### src/rtl/game_state_controller_if.sv
// -----------------------------------------------------------------------------
// game_state_controller_if
// Purpose : Bundles the command and status signals exchanged between the game
//           state controller and the rest of the game (input decoder, meteor
//           field, renderer).
// Signals : start_game             one-cycle start/restart pulse
//           move_left/right/up/down level-held direction requests
//           collision               level, player overlaps a meteor
//           state[1:0]              IDLE=0, COUNTDOWN=1, PLAYING=2, GAME_OVER=3
//           playing, game_over      decodes of state
//           frame_tick              one-cycle pulse per frame
//           clear_field             one-cycle pulse: meteor field must clear
//           player_x/y[3:0]         player position, y=0 is the top row
//           score[15:0]             survived frame ticks
// Modports: master - the game side, drives commands and reads status
//           slave  - the controller, reads commands and drives status
// -----------------------------------------------------------------------------
interface game_state_controller_if;

  logic        start_game;
  logic        move_left;
  logic        move_right;
  logic        move_up;
  logic        move_down;
  logic        collision;

  logic [1:0]  state;
  logic        playing;
  logic        game_over;
  logic        frame_tick;
  logic        clear_field;
  logic [3:0]  player_x;
  logic [3:0]  player_y;
  logic [15:0] score;

  modport master (
    output start_game, move_left, move_right, move_up, move_down, collision,
    input  state, playing, game_over, frame_tick, clear_field,
           player_x, player_y, score
  );

  modport slave (
    input  start_game, move_left, move_right, move_up, move_down, collision,
    output state, playing, game_over, frame_tick, clear_field,
           player_x, player_y, score
  );

endinterface : game_state_controller_if

### src/rtl/game_state_controller.sv
// -----------------------------------------------------------------------------
// game_state_controller
// Purpose : Top-level game sequencer for a dodge-the-meteors game. Generates
//           the frame tick, runs the IDLE -> COUNTDOWN -> PLAYING -> GAME_OVER
//           state machine, moves the player on the grid once per frame and
//           counts survived frames as the score.
// Ports   : clk    - system clock, rising edge
//           reset  - asynchronous, active-low reset
//           bus    - game_state_controller_if.slave (commands in, status out)
// Params  : TICK_DIV    clk cycles per frame tick (2..2^20)
//           COUNT_TICKS frame ticks spent in COUNTDOWN (1..255)
//           GRID_MAX_X/Y maximum column/row (1..15)
//           START_X/Y   spawn position
// -----------------------------------------------------------------------------
module game_state_controller #(
  parameter int TICK_DIV    = 833333,
  parameter int COUNT_TICKS = 180,
  parameter int GRID_MAX_X  = 15,
  parameter int GRID_MAX_Y  = 15,
  parameter int START_X     = 7,
  parameter int START_Y     = 14
) (
  input  logic                    clk,
  input  logic                    reset,
  game_state_controller_if.slave  bus
);

  typedef enum logic [1:0] {
    S_IDLE      = 2'd0,
    S_COUNTDOWN = 2'd1,
    S_PLAYING   = 2'd2,
    S_GAME_OVER = 2'd3
  } state_e;

  localparam int                TICK_W    = $clog2(TICK_DIV);
  localparam logic [TICK_W-1:0] TICK_LAST = TICK_W'(TICK_DIV - 1);
  localparam logic [7:0]        CD_LAST   = 8'(COUNT_TICKS - 1);
  localparam logic [3:0]        MAX_X     = 4'(GRID_MAX_X);
  localparam logic [3:0]        MAX_Y     = 4'(GRID_MAX_Y);
  localparam logic [3:0]        SPAWN_X   = 4'(START_X);
  localparam logic [3:0]        SPAWN_Y   = 4'(START_Y);

  state_e              state_q,       state_d;
  logic [TICK_W-1:0]   tick_cnt_q,    tick_cnt_d;
  logic                frame_tick_q,  frame_tick_d;
  logic [7:0]          cd_cnt_q,      cd_cnt_d;
  logic                clear_field_q, clear_field_d;
  logic [3:0]          x_q,           x_d;
  logic [3:0]          y_q,           y_d;
  logic [15:0]         score_q,       score_d;

  logic                go_left, go_right, go_up, go_down;

  // Opposing requests cancel; a request at the edge of the grid holds.
  assign go_left  = bus.move_left  && !bus.move_right && (x_q != 4'd0);
  assign go_right = bus.move_right && !bus.move_left  && (x_q <  MAX_X);
  assign go_up    = bus.move_up    && !bus.move_down  && (y_q != 4'd0);
  assign go_down  = bus.move_down  && !bus.move_up    && (y_q <  MAX_Y);

  always_comb begin
    // NOTE: every signal assigned here gets a default first, so no path
    // through the case can leave it unassigned and infer a latch.
    state_d       = state_q;
    cd_cnt_d      = cd_cnt_q;
    x_d           = x_q;
    y_d           = y_q;
    score_d       = score_q;
    clear_field_d = 1'b0;

    // Free-running frame divider. frame_tick is registered, so it is computed
    // from the counter's next value to line up with the TICK_DIV-1 cycle.
    tick_cnt_d   = (tick_cnt_q == TICK_LAST) ? '0 : tick_cnt_q + 1'b1;
    frame_tick_d = (tick_cnt_d == TICK_LAST);

    unique case (state_q)
      S_IDLE, S_GAME_OVER: begin
        // GAME_OVER freezes position and score; only a (re)start leaves it.
        if (bus.start_game) begin
          state_d       = S_COUNTDOWN;
          cd_cnt_d      = 8'd0;
          x_d           = SPAWN_X;
          y_d           = SPAWN_Y;
          score_d       = 16'd0;
          clear_field_d = 1'b1;
        end
      end

      S_COUNTDOWN: begin
        if (frame_tick_q) begin
          cd_cnt_d = cd_cnt_q + 8'd1;
          if (cd_cnt_q == CD_LAST) state_d = S_PLAYING;
        end
      end

      S_PLAYING: begin
        // Collision wins over a coincident tick: the frame is not scored.
        if (bus.collision) begin
          state_d = S_GAME_OVER;
        end else if (frame_tick_q) begin
          if (score_q != 16'hFFFF) score_d = score_q + 16'd1;
          if (go_left)  x_d = x_q - 4'd1;
          if (go_right) x_d = x_q + 4'd1;
          if (go_up)    y_d = y_q - 4'd1;
          if (go_down)  y_d = y_q + 4'd1;
        end
      end

      default: state_d = S_IDLE;
    endcase
  end

  // NOTE: sequential state uses non-blocking assignments so every register
  // samples the pre-edge values regardless of statement order.
  always_ff @(posedge clk or negedge reset) begin
    if (!reset) begin
      state_q       <= S_IDLE;
      tick_cnt_q    <= '0;
      frame_tick_q  <= 1'b0;
      cd_cnt_q      <= 8'd0;
      clear_field_q <= 1'b0;
      x_q           <= SPAWN_X;
      y_q           <= SPAWN_Y;
      score_q       <= 16'd0;
    end else begin
      state_q       <= state_d;
      tick_cnt_q    <= tick_cnt_d;
      frame_tick_q  <= frame_tick_d;
      cd_cnt_q      <= cd_cnt_d;
      clear_field_q <= clear_field_d;
      x_q           <= x_d;
      y_q           <= y_d;
      score_q       <= score_d;
    end
  end

  assign bus.state       = state_q;
  assign bus.playing     = (state_q == S_PLAYING);
  assign bus.game_over   = (state_q == S_GAME_OVER);
  assign bus.frame_tick  = frame_tick_q;
  assign bus.clear_field = clear_field_q;
  assign bus.player_x    = x_q;
  assign bus.player_y    = y_q;
  assign bus.score       = score_q;

endmodule : game_state_controller

### src/flat_wrapper.sv
// flat-port wrapper written by rule: the top's interface ports become plain ports
module game_state_controller_flat 
#(
  parameter int TICK_DIV    = 833333,
  parameter int COUNT_TICKS = 180,
  parameter int GRID_MAX_X  = 15,
  parameter int GRID_MAX_Y  = 15,
  parameter int START_X     = 7,
  parameter int START_Y     = 14
)
  (clk, reset, bus_start_game, bus_move_left, bus_move_right, bus_move_up, bus_move_down, bus_collision, bus_state, bus_playing, bus_game_over, bus_frame_tick, bus_clear_field, bus_player_x, bus_player_y, bus_score);
  game_state_controller_if bus_i ();
  input  logic clk;
  input  logic reset;
  input wire logic [$bits(bus_i.start_game)-1:0] bus_start_game;
  input wire logic [$bits(bus_i.move_left)-1:0] bus_move_left;
  input wire logic [$bits(bus_i.move_right)-1:0] bus_move_right;
  input wire logic [$bits(bus_i.move_up)-1:0] bus_move_up;
  input wire logic [$bits(bus_i.move_down)-1:0] bus_move_down;
  input wire logic [$bits(bus_i.collision)-1:0] bus_collision;
  output wire logic [$bits(bus_i.state)-1:0] bus_state;
  output wire logic [$bits(bus_i.playing)-1:0] bus_playing;
  output wire logic [$bits(bus_i.game_over)-1:0] bus_game_over;
  output wire logic [$bits(bus_i.frame_tick)-1:0] bus_frame_tick;
  output wire logic [$bits(bus_i.clear_field)-1:0] bus_clear_field;
  output wire logic [$bits(bus_i.player_x)-1:0] bus_player_x;
  output wire logic [$bits(bus_i.player_y)-1:0] bus_player_y;
  output wire logic [$bits(bus_i.score)-1:0] bus_score;
  assign bus_i.start_game = bus_start_game;
  assign bus_i.move_left = bus_move_left;
  assign bus_i.move_right = bus_move_right;
  assign bus_i.move_up = bus_move_up;
  assign bus_i.move_down = bus_move_down;
  assign bus_i.collision = bus_collision;
  assign bus_state = bus_i.state;
  assign bus_playing = bus_i.playing;
  assign bus_game_over = bus_i.game_over;
  assign bus_frame_tick = bus_i.frame_tick;
  assign bus_clear_field = bus_i.clear_field;
  assign bus_player_x = bus_i.player_x;
  assign bus_player_y = bus_i.player_y;
  assign bus_score = bus_i.score;
  game_state_controller #(.TICK_DIV(TICK_DIV), .COUNT_TICKS(COUNT_TICKS), .GRID_MAX_X(GRID_MAX_X), .GRID_MAX_Y(GRID_MAX_Y), .START_X(START_X), .START_Y(START_Y)) u_core (.clk(clk), .reset(reset), .bus(bus_i));
endmodule
### config.mk
export PLATFORM = ihp-sg13g2
export DESIGN_NAME = game_state_controller_flat
export DESIGN_NICKNAME = d
export VERILOG_FILES = /design/src/rtl/game_state_controller_if.sv /design/src/rtl/game_state_controller.sv /design/src/flat_wrapper.sv
export SDC_FILE = /design/constraint.sdc
export NUM_CORES = 1
export LEC_CHECK = 0
export CORE_AREA = 20 20 132 113
export CTS_CLUSTER_SIZE = 7
export DETAILED_ROUTE_END_ITERATION = 8
export DIE_AREA = 0 0 152 133
export DONT_BUFFER_PORTS = 1
export PLACE_DENSITY = 0.75
export REMOVE_ABC_BUFFERS = 1
export SYNTH_ARGS = -nofsm -noshare
export SYNTH_HDL_FRONTEND = slang
export SYNTH_SLANG_ARGS = --single-unit
### constraint.sdc
create_clock -name clk -period 1.8 [get_ports clk]
set_input_delay 0.09 -clock clk [delete_from_list [all_inputs] [get_ports clk]]
set_output_delay 0.09 -clock clk [all_outputs]
set_load 0.03 [all_outputs]
# Word level (Yosys, flattened, before mapping)
# Index checks and enable logic that the tools add are counted.
# totals
reg_bits	56
in_bits	8
output_inout_bits	30
word_cells	84
# op_classes
addsub	7
magnitude_cmp	2
n_eq_ne	16
mux	28
reduce_logical	23
# op_table
cell	n
16-bit two-way mux	4
20-bit == test (second input constant)	2
4-bit two-way mux	10
16-bit case mux with 2 select lines	1
20-bit by 1-bit adder with 20-bit output (second input constant)	1
20-bit two-way mux	1
16-bit by 1-bit adder with 16-bit output (second input constant)	1
8-bit two-way mux	2
16-bit inequality test (second input constant)	1
4-bit case mux with 2 select lines	2
8-bit case mux with 2 select lines	1
5-bit AND reduction	3
4-bit by 1-bit adder with 4-bit output (second input constant)	2
8-bit by 1-bit adder with 8-bit output (second input constant)	1
8-bit == test (second input constant)	1
1-bit logical AND	8
4-bit < comparator (second input constant)	2
2-bit two-way mux	4
2-bit by 1-bit inequality test with 1-bit output (second input constant)	4
4-bit nonzero test	2
4-bit by 1-bit subtractor with 4-bit output (second input constant)	2
2-bit inequality test (second input constant)	3
3-bit by 1-bit inequality test with 1-bit output (second input constant)	2
2-bit case mux with 3 select lines	1
9 further kinds	15

# Logic depth before layout (Yosys ltp)
# Gate-level depths: netlist of run 1.
# logic_depth
depth_word	8
ltp_mapped	9

# Least setup slack after synthesis of run 1
# Ideal clock, no wire load.
# synth_timing
kind	reg2reg
from	register u_core.score_q[0], in the netlist u_core.bus.score[0]
to	register u_core.score_q[1], in the netlist u_core.bus.score[1]
t_arrival_ps	1217
t_required_ps	1670
slack_ps	453
path_stages_with_launch	8
path_buffers	2
path_cell_list	dfrbpq_1 nand4_1 buf_2 nor4_2 a21o_1 buf_8 o21ai_1 o21ai_1
# synth_between
elab_chain_cells	5
elab_cells_between_ends	8
cone_classes	add/sub (1); eq/ne (2); mux (4); reduce/logical (1)
# synth_rtl
element	line	text
start, declared	game_state_controller.sv:50	logic [15:0] score_q, score_d;
start signal, assigned	game_state_controller.sv:132	score_q <= score_d;
16-bit by 1-bit adder with 16-bit output	game_state_controller.sv:100	if (score_q != 16'hFFFF) score_d = score_q + 16'd1;
16-bit two-way mux	game_state_controller.sv:100	
16-bit two-way mux	game_state_controller.sv:99	end else if (frame_tick_q) begin
16-bit two-way mux	game_state_controller.sv:97	if (bus.collision) begin
16-bit case mux with 2 select lines	game_state_controller.sv:75	unique case (state_q)
# Parallel ways exist; a longest one is shown, timed or not. The select of a mux whose other input is x is not followed.
# A chain may end at the register's enable or synchronous reset.

# Worst setup path in the final report of run 1
# layout_timing
from	register u_core.score_q[1], in the netlist u_core.bus.score[1]
to	register u_core.score_q[6], in the netlist u_core.bus.score[6]
# The elaborated chain is that of the path after synthesis.

==> run_results.csv, run 1 <==
group,metric,value,unit
critical_path,reg2reg_slack,0.33,ns
final_layout,drive_gt1_frac,0.0393,
routing,drt_first_pass_iters,4,
global_route,grt_use_total,0.0628,
power,cellLeakagePower,257,nW
min_path,min_path_type,"input port to flip-flop",
routing,dr_wl_metal3,4490,microns
critical_path,worstPathMaxFanout,8,
final_layout,design_area,5930,sq um
critical_path,cp-end-kind,"flip-flop",
floorplanning,die_area,20200,sq um
placed_design,place.gp.congestion,0.534,
floorplanning,rows,23,
sta,fin_ws,0.327,ns
cts,cts_buffer_depth,2,
cts,cts.htree.levels,3,
final_layout,fillers,523,
logic_synthesis,synth_cell_types,32,
sta,drv_fanout,0,
global_route,overflow,0,
critical_path,r2r-start,"u_core.bus.score[1]$_DFFE_PN0P_",
routing,wl_metal4,167,microns
placed_design,portBuffers,0,
final_layout,layout_commonest_cell,"dfrbpq_1",
logic_synthesis,synth-seq-area-share,0.487,
logic_synthesis,yosysWarnings,1,
final_layout,layout_common_cells,"dfrbpq_1 (56), o21ai_1 (43), nor2_1 (33)",
logic_synthesis,netlist_instances,351,
final_layout,fin_nets,392,
floorplanning,io_pins,38,
cts,cts_resized,0,
placed_design,dp_hpwl,6750,microns
final_layout,fin_cells,382,
routing,wl_metal2,4780,microns
critical_path,required,1.90,ns
sta,slew_headroom,0.886,
global_route,grt_start_max_net_pins,33,
floorplanning,initial_core_util,0.580,
placed_design,placed_cell_area,5690,sq um
critical_path,slowest_stage,"dfrbpq_1",
global_route,grt_pass1_wl,14700,microns
critical_path,reg2reg_to,"u_core.bus.score[6]$_DFFE_PN0P_",
sta,final_max_slew_viol_count,0,
placed_design,pre_cts_slack,0.345,ns
logic_synthesis,synth_area,5640,sq um
routing,wl,9430,microns
critical_path,cp_top_family,"simple AND/OR/NAND/NOR gates",
cts,clkLatencyLatePin,0.23,ns
cts,cts_buffers,9,
routing,vias,2542,
outcome,status,"finished clean",
sta,rsz0062_at_grt,"no",
global_route,grt_pass1_vias,2416,
sta,skew,0.00610,ns
critical_path,crit_buf_inv,1,
power,ir_worst_vdd,2580,uV
cts,cts_setup_buffers,0,
cts,cts_sinks,56,
sta,max_freq,679,MHz
critical_path,slowest_delay,0.33,ns
critical_path,worstPathCellList,"nand4_1, nor4_2, a21o_1, buf_1, a21oi_1, o21ai_1",
min_path,min_to,"u_core.bus.state[1]$_DFFE_PN0P_",
routing,postRouteAntennaNets,0,
logic_synthesis,synth-main-ff-cell,"dfrbpq_1",
critical_path,worstPathArrival,1.58,ns
sta,tightest_slew,0.287,ns
min_path,holdCritStartpoint,"bus_start_game",
final_layout,post-route-util,0.609,
logic_synthesis,postSynthAreaPerCell,16.1,sq um
sta,whs,0.0377,ns
min_path,whs_path_depth,2,
sta,fin_crit_sh,0.819,
sta,min_period,1.47,ns
floorplanning,die_h,133,microns
floorplanning,nWellTaps,0,
routing,wl_per_cell,24.7,microns
final_layout,syn2layout_area_growth,5.12,%
routing,drt_iter0_drc,117,
routing,vias_per_cell,6.65,
cts,clockRootBuffer,"buf_4",
power,power.density,371,nW/um^2
power,power,2.20,mW
global_route,antenna_found_initial,0,
floorplanning,coreArea,9720,sq um
cts,cts_tree,"built",
logic_synthesis,synth_seq_cells,56,
sta,finalSetupViolCount,0,
routing,drc,0,
placed_design,post-place-cells,361,
sta,timing_hold_violations_final,0,
critical_path,cp-start-kind,"flip-flop",
final_layout,num_antenna_cells,0,
floorplanning,die_w,152,microns
critical_path,worstSetupPathType,"flip-flop to flip-flop",
critical_path,worst-r2r-cell-count,6,
cts,clk_pin_slew,0.05,ns
run,maxCapViolations,0,
sta,setup_tns,0,ns
[flip-flops by register name, summed over array words and instances (netlist names)]
register	flops
u_core.bus.state	2
u_core.bus.score	16
u_core.cd_cnt_q	8
u_core.bus.player_y	4
u_core.bus.player_x	4
u_core.tick_cnt_q	20
u_core.bus.frame_tick	1
u_core.bus.clear_field	1
[cells in the mapped netlist (3+ instances only)]
master	instances	area, sq um
or2_1	3	27.2
or4_1	3	43.5
buf_1	4	29.0
xor2_1	13	189
a21oi_1	11	99.8
nand2_1	31	225
and3_1	3	38.1
or3_1	3	38.1
a21o_1	5	63.5
nand2b_1	11	99.8
nor3_1	6	54.4
nand3_1	25	227
inv_1	20	109
buf_2	3	27.2
nand3b_1	4	50.8
nand4_1	13	142
and2_1	9	81.6
dfrbpq_1	56	2740
mux2_1	11	200
and4_1	3	43.5
nor2b_1	13	118
xnor2_1	11	160
o21ai_1	43	390
nor2_1	33	240
nor4_1	5	54.4
[cell type report]
cell class | count | area, sq um | share of cell area
repair buffers | 30 | 238 | 0.0401
flip-flops and latches | 56 | 2740 | 0.463
multi-input cells | 267 | 2710 | 0.457
inverters | 20 | 109 | 0.0184
clock buffers | 9 | 131 | 0.0220
[worst max path at each step]
| stage | to | from | cells after the start |
|---|---|---|---|
| 2_1_floorplan | u_core.bus.score[4]$_DFFE_PN0P_ | u_core.bus.state[1]$_DFFE_PN0P_ | 6 |
| 3_3_place_gp | u_core.bus.score[5]$_DFFE_PN0P_ | u_core.bus.score[1]$_DFFE_PN0P_ | 6 |
| 3_5_place_dp | u_core.bus.score[6]$_DFFE_PN0P_ | u_core.bus.score[1]$_DFFE_PN0P_ | 6 |
| 4_1_cts | u_core.bus.score[6]$_DFFE_PN0P_ | u_core.bus.score[1]$_DFFE_PN0P_ | 6 |
| 5_1_grt | u_core.bus.score[6]$_DFFE_PN0P_ | u_core.bus.score[1]$_DFFE_PN0P_ | 6 |
| 6_report | u_core.bus.score[6]$_DFFE_PN0P_ | u_core.bus.score[1]$_DFFE_PN0P_ | 6 |
[routing by layer]
| metal | up-vias | track usage | share of wire |
|---|---|---|---|
| Metal1 | 1332 | - | - |
| Metal2 | 1167 | 0.149 | 0.51 |
| Metal3 | 43 | 0.108 | 0.48 |
| Metal4 | 0 | 0 | 0.018 |
| Metal5 | - | 0 | 0 |
[logic make-up (layout without fill, tap and decap cells)]
logic type / after synthesis / count (layout) / share of synthesized area
compound gates: 64 / 64 / 0.110
buf+inv: 28 / 59 / 0.0335
flops: 56 / 56 / 0.487
mux: 11 / 11 / 0.0354
simple gates: 168 / 168 / 0.272
xor+xnor: 24 / 24 / 0.0618
[power by group]
group | internal, mW | switching [mW]
logic | 0.0202 | 0.0312
registers | 1.68 | 0.0211
clock network | 0.185 | 0.259
[timing repair]
| item | in CTS | in global routing |
|---|---|---|
| endpoints found under the hold margin | 32 | 0 |
| endpoints found under the setup margin | 0 | 0 |
| hold buffers | 2 | 0 |
Power figures use the tool's default switching activity.
==> run 2, diff against run 1 <==
- clock period: 1.8 -> 1.5 ns (I/O delays scaled with it)
==> run_results.csv, run 2 (synthesized netlist as in run 1, its figures left out) <==
group,metric,value,unit
outcome,status,"complete, but fails checks",
outcome,violations,"max-fanout violations",
final_layout,layout_common_cells,"dfrbpq_1 (56), o21ai_1 (43), nor2_1 (33), buf_1 (33), nand2_1 (31)",
min_path,min_path_type,"input port to flip-flop",
routing,wl,9500,microns
routing,drt_iter0_drc,132,
critical_path,cp-end-kind,"flip-flop",
cts,clk_pin_slew,0.05,ns
global_route,grt_use_total,0.0646,
sta,fin_crit_sh,0.904,
global_route,grt_util_metal2,0.147,
critical_path,reg2reg_slack,0.14,ns
critical_path,cp_top_family,"simple AND/OR/NAND/NOR gates",
critical_path,slowest_delay,0.26,ns
cts,cts.htree.levels,3,
sta,slew_headroom,0.877,
global_route,antenna_found_initial,0,
critical_path,required,1.62,ns
critical_path,slowest_stage,"and4_1",
routing,vias_per_cell,6.53,
placed_design,portBuffers,0,
sta,min_period,1.36,ns
cts,clockRootBuffer,"buf_4",
sta,rsz0062_at_grt,"no",
floorplanning,initial_core_util,0.580,
global_route,grt_start_max_net_pins,57,
floorplanning,die_w,152,microns
floorplanning,die_h,133,microns
critical_path,worstPathCellList,"nand2b_2, inv_1, and4_1, a21o_1, buf_2, or4_1, nand3_1",
power,power.density,440,nW/um^2
min_path,min_to,"u_core.bus.state[1]$_DFFE_PN0P_",
run,maxCapViolations,0,
final_layout,fin_nets,397,
global_route,grt_util_metal3,0.115,
floorplanning,io_pins,38,
min_path,holdCritStartpoint,"bus_start_game",
routing,drt_first_pass_iters,4,
critical_path,worstPathArrival,1.47,ns
final_layout,drive_gt1_frac,0.0413,
cts,cts_buffers,9,
final_layout,largest_register_ffs,20,
final_layout,layout_commonest_cell,"dfrbpq_1",
floorplanning,nWellTaps,0,
placed_design,dp_hpwl,7200,microns
placed_design,post-place-cells,377,
critical_path,r2r-start,"u_core.bus.state[0]$_DFFE_PN0P_",
sta,drv_fanout,1,
global_route,busiest_layer,"Metal2",
sta,skew,0.00503,ns
floorplanning,die_area,20200,sq um
sta,finalSetupViolCount,0,
cts,cts_buffer_depth,2,
floorplanning,rows,23,
critical_path,worst-r2r-cell-count,7,
final_layout,num_antenna_cells,0,
global_route,grt_pass1_wl,15300,microns
critical_path,worstSetupPathType,"flip-flop to flip-flop",
power,power,2.63,mW
power,ir_worst_vdd,4440,uV
routing,drc,0,
global_route,grt.metal4_usage,0.000230,
final_layout,design_area,5980,sq um
cts,clkLatencyLatePin,0.23,ns
final_layout,fin_cells,387,
final_layout,syn2layout_area_growth,6.12,%
critical_path,worstPathMaxFanout,7,
sta,timing_hold_violations_final,0,
critical_path,reg2reg_to,"u_core.bus.score[3]$_DFFE_PN0P_",
final_layout,top_register,"u_core.tick_cnt_q",
sta,whs,0.0293,ns
critical_path,cp-start-kind,"flip-flop",
routing,wl_per_cell,24.6,microns
cts,cts_tree,"built",
routing,postRouteAntennaNets,0,
power,cellLeakagePower,260,nW
sta,max_freq,738,MHz
cts,cts_resized,0,
global_route,overflow,0,
sta,tightest_slew,0.309,ns
cts,cts_sinks,56,
global_route,grt_pass1_vias,2579,
placed_design,placed_cell_area,5810,sq um
critical_path,crit_buf_inv,2,
min_path,whs_path_depth,2,
floorplanning,coreArea,9720,sq um
sta,final_max_slew_viol_count,0,
placed_design,place.gp.congestion,0.537,
routing,vias,2528,
cts,cts_setup_buffers,0,
run 2: cell count changes in the layout (fill, tap and decap cells not counted):
cell and delta:
buf_16 +1, dlygate4sd3_1 -2, buf_1 +6
run 2: worst max path at each step:
stage,startpoint,to,slack [ns],cells past startpoint
after global placement,u_core.bus.state[0]$_DFFE_PN0P_,u_core.bus.score[3]$_DFFE_PN0P_,0.24,7
after floorplan,u_core.bus.state[1]$_DFFE_PN0P_,u_core.bus.score[4]$_DFFE_PN0P_,-0.25,6
after CTS,u_core.bus.state[0]$_DFFE_PN0P_,u_core.bus.score[3]$_DFFE_PN0P_,0.15,7
after detailed placement,u_core.bus.state[0]$_DFFE_PN0P_,u_core.bus.score[3]$_DFFE_PN0P_,0.16,7
final,u_core.bus.state[0]$_DFFE_PN0P_,u_core.bus.score[3]$_DFFE_PN0P_,0.14,7
after global routing,u_core.bus.state[0]$_DFFE_PN0P_,u_core.cd_cnt_q[7]$_DFFE_PN0P_,0.04,6
run 2: final cells by class:
type,count,area (sq um)
Timing Repair Buffer,35,294
Fill cell,500,3740
Sequential cell,56,2740
Inverter,20,109
Multi-Input combinational cell,267,2710
Clock buffer,9,131
run 2: power by group:
group          total (mW)  internal, mW  switching (mW)
Combinational      0.0726        0.0253          0.0472
Sequential           2.03          2.02          0.0148
Clock               0.525         0.222           0.303
run 2: metrics by stage:
stage,setup WS (ns),TNS [ns],util
5_1_grt,0.0411,0,0.615
4_1_cts,0.150,0,0.611
2_1_floorplan,-0.253,-2.82,-
6_report,0.145,0,0.615
3_3_place_gp,0.244,0,0.597
3_5_place_dp,0.159,0,0.597
run 2: layer usage:
layer   up-vias  routed length, microns
Metal5        -                       0
Metal1     1333                       -
Metal3       36                    4620
Metal2     1159                    4790
Metal4        0                      97
==> run 3, diff against run 2 <==
- REMOVE_ABC_BUFFERS: 1 -> not set
==> run_results.csv, run 3 (synthesized netlist as in run 1, its figures left out) <==
group,metric,value,unit
cts,cts_sinks,56,
global_route,antenna_found_initial,0,
placed_design,portBuffers,0,
sta,slew_headroom,0.896,
power,p_int,2.27,mW
power,power.share.clock,0.199,
outcome,violations,"max-fanout violations",
critical_path,worstSetupPathType,"flip-flop to flip-flop",
final_layout,layout_commonest_cell,"dfrbpq_1",
cts,cts_buffer_depth,2,
cts,clkLatencyLatePin,0.24,ns
power,power.density,439,nW/um^2
final_layout,num_antenna_cells,0,
cts,clockRootBuffer,"buf_4",
routing,drt_iter0_drc,154,
cts,cts.htree.levels,3,
logic_synthesis,syn-num-nets,359,
final_layout,syn2layout_area_growth,6.40,%
outcome,status,"complete, but fails checks",
power,p_comb_frac,0.028,
final_layout,fin_nets,398,
min_path,min_path_type,"input port to flip-flop",
critical_path,worstPathArrival,1.51,ns
routing,wl,9790,microns
sta,min_period,1.39,ns
floorplanning,initial_core_util,0.580,
routing,postRouteAntennaNets,0,
floorplanning,nWellTaps,0,
floorplanning,die_area,20200,sq um
power,power_switching_share,0.139,
placed_design,place.gp.congestion,0.539,
cts,cts_buffers,9,
critical_path,required,1.62,ns
routing,vias_per_cell,6.54,
sta,rsz0062_at_grt,"no",
global_route,grt_pass1_wl,15500,microns
global_route,overflow,0,
power,power.switching,0.365,mW
sta,skew,0.00452,ns
sta,finalSetupViolCount,0,
placed_design,dp_hpwl,7370,microns
cts,cts_tree,"built",
critical_path,worstPathCellList,"buf_1, nor2b_1, nand4_1, nor2_1, nand2_1, mux2_1",
sta,final_max_slew_viol_count,0,
routing,wl_per_cell,25.2,microns
power,power,2.63,mW
final_layout,largest_register_ffs,20,
power,ir_worst_vdd,3360,uV
sta,setup_tns,0,ns
critical_path,cp-start-kind,"flip-flop",
final_layout,drive_gt1_frac,0.0412,
floorplanning,rows,23,
global_route,grt_start_max_net_pins,57,
sta,fin_crit_sh,0.924,
critical_path,worstPathMaxFanout,7,
critical_path,slowest_stage,"nand4_1",
global_route,grt_pass1_vias,2557,
floorplanning,coreArea,9720,sq um
sta,timing_hold_violations_final,0,
final_layout,layout_common_cells,"dfrbpq_1 (56), o21ai_1 (43), nor2_1 (33), buf_1 (33), nand2_1 (31)",
floorplanning,die_h,133,microns
sta,drv_fanout,1,
run,maxCapViolations,0,
routing,drc,0,
cts,cts_setup_buffers,0,
sta,tightest_slew,0.260,ns
critical_path,slowest_delay,0.25,ns
floorplanning,io_pins,38,
final_layout,top_register,"u_core.tick_cnt_q",
cts,clk_pin_slew,0.05,ns
power,cellLeakagePower,259,nW
critical_path,cp-end-kind,"flip-flop",
floorplanning,die_w,152,microns
sta,max_freq,722,MHz
routing,vias,2536,
power,pwr-share-seq,0.773,
routing,drt_first_pass_iters,4,
global_route,grt_use_total,0.0664,
cts,cts_resized,0,
run 3: routing by layer:
layer	routed length, microns	vias up	track usage
Metal1	-	1336	-
Metal2	4980	1176	0.160
Metal3	4680	24	0.111
Metal4	129	0	0
Metal5	0	-	0
run 3: final cells by class:
class | count | area [sq um]
fillers | 502 | 3720
flip-flops and latches | 56 | 2740
multi-input cells | 267 | 2710
repair buffers | 36 | 310
clock buffers | 9 | 131
inverters | 20 | 109
run 3: power by group through the flow:
stage,sequential [mW],combinational [mW],clock [mW]
after global placement,2.06,0.0471,0
after CTS,2.03,0.0489,0.541
final,2.03,0.0742,0.524
after floorplan,2.07,0.0286,0
after detailed placement,2.06,0.0483,0
after global routing,2.03,0.0812,0.578
run 3: worst paths after layout:
| path | slack (ns) | end | start | depth (start not counted) |
|---|---|---|---|---|
| worst min-delay path | 0.07 | u_core.bus.state[0]$_DFFE_PN0P_ | bus_collision | 3 |
| worst max register to register | 0.11 | u_core.cd_cnt_q[7]$_DFFE_PN0P_ | u_core.bus.state[0]$_DFFE_PN0P_ | 6 |
| max in group asynchronous | 1.38 | u_core.tick_cnt_q[12]$_DFF_PN0_ | reset | 1 |
| min in group asynchronous | 0.08 | u_core.bus.score[10]$_DFFE_PN0P_ | reset | 1 |
| worst min register to register | 0.31 | u_core.cd_cnt_q[4]$_DFFE_PN0P_ | u_core.cd_cnt_q[4]$_DFFE_PN0P_ | 1 |
| worst max-delay path | 0.11 | u_core.cd_cnt_q[7]$_DFFE_PN0P_ | u_core.bus.state[0]$_DFFE_PN0P_ | 6 |
run 3: critical path: cells and delay by family (launching register included):
family / cells / cell delay, ns
and+or+nand+nor: 4 / 0.70
DFF: 1 / 0.21
buffers and inverters: 1 / 0.23
muxes: 1 / 0.13
run 3: metrics by stage:
| step | util | hold slack (ns) | instances | worst slack (ns) | area, sq um |
|---|---|---|---|---|---|
| detailed placement | 0.597 | 0.198 | 377 | 0.128 | 5810 |
| finish | 0.617 | 0.0659 | 388 | 0.114 | 6000 |
| global route | 0.617 | 0.0545 | 388 | 0.0124 | 6000 |
| floorplan | - | 0.172 | 351 | 0.153 | 5640 |
| CTS | 0.611 | -0.0575 | 386 | 0.114 | 5940 |
| global placement | 0.597 | 0.196 | 377 | 0.227 | 5810 |
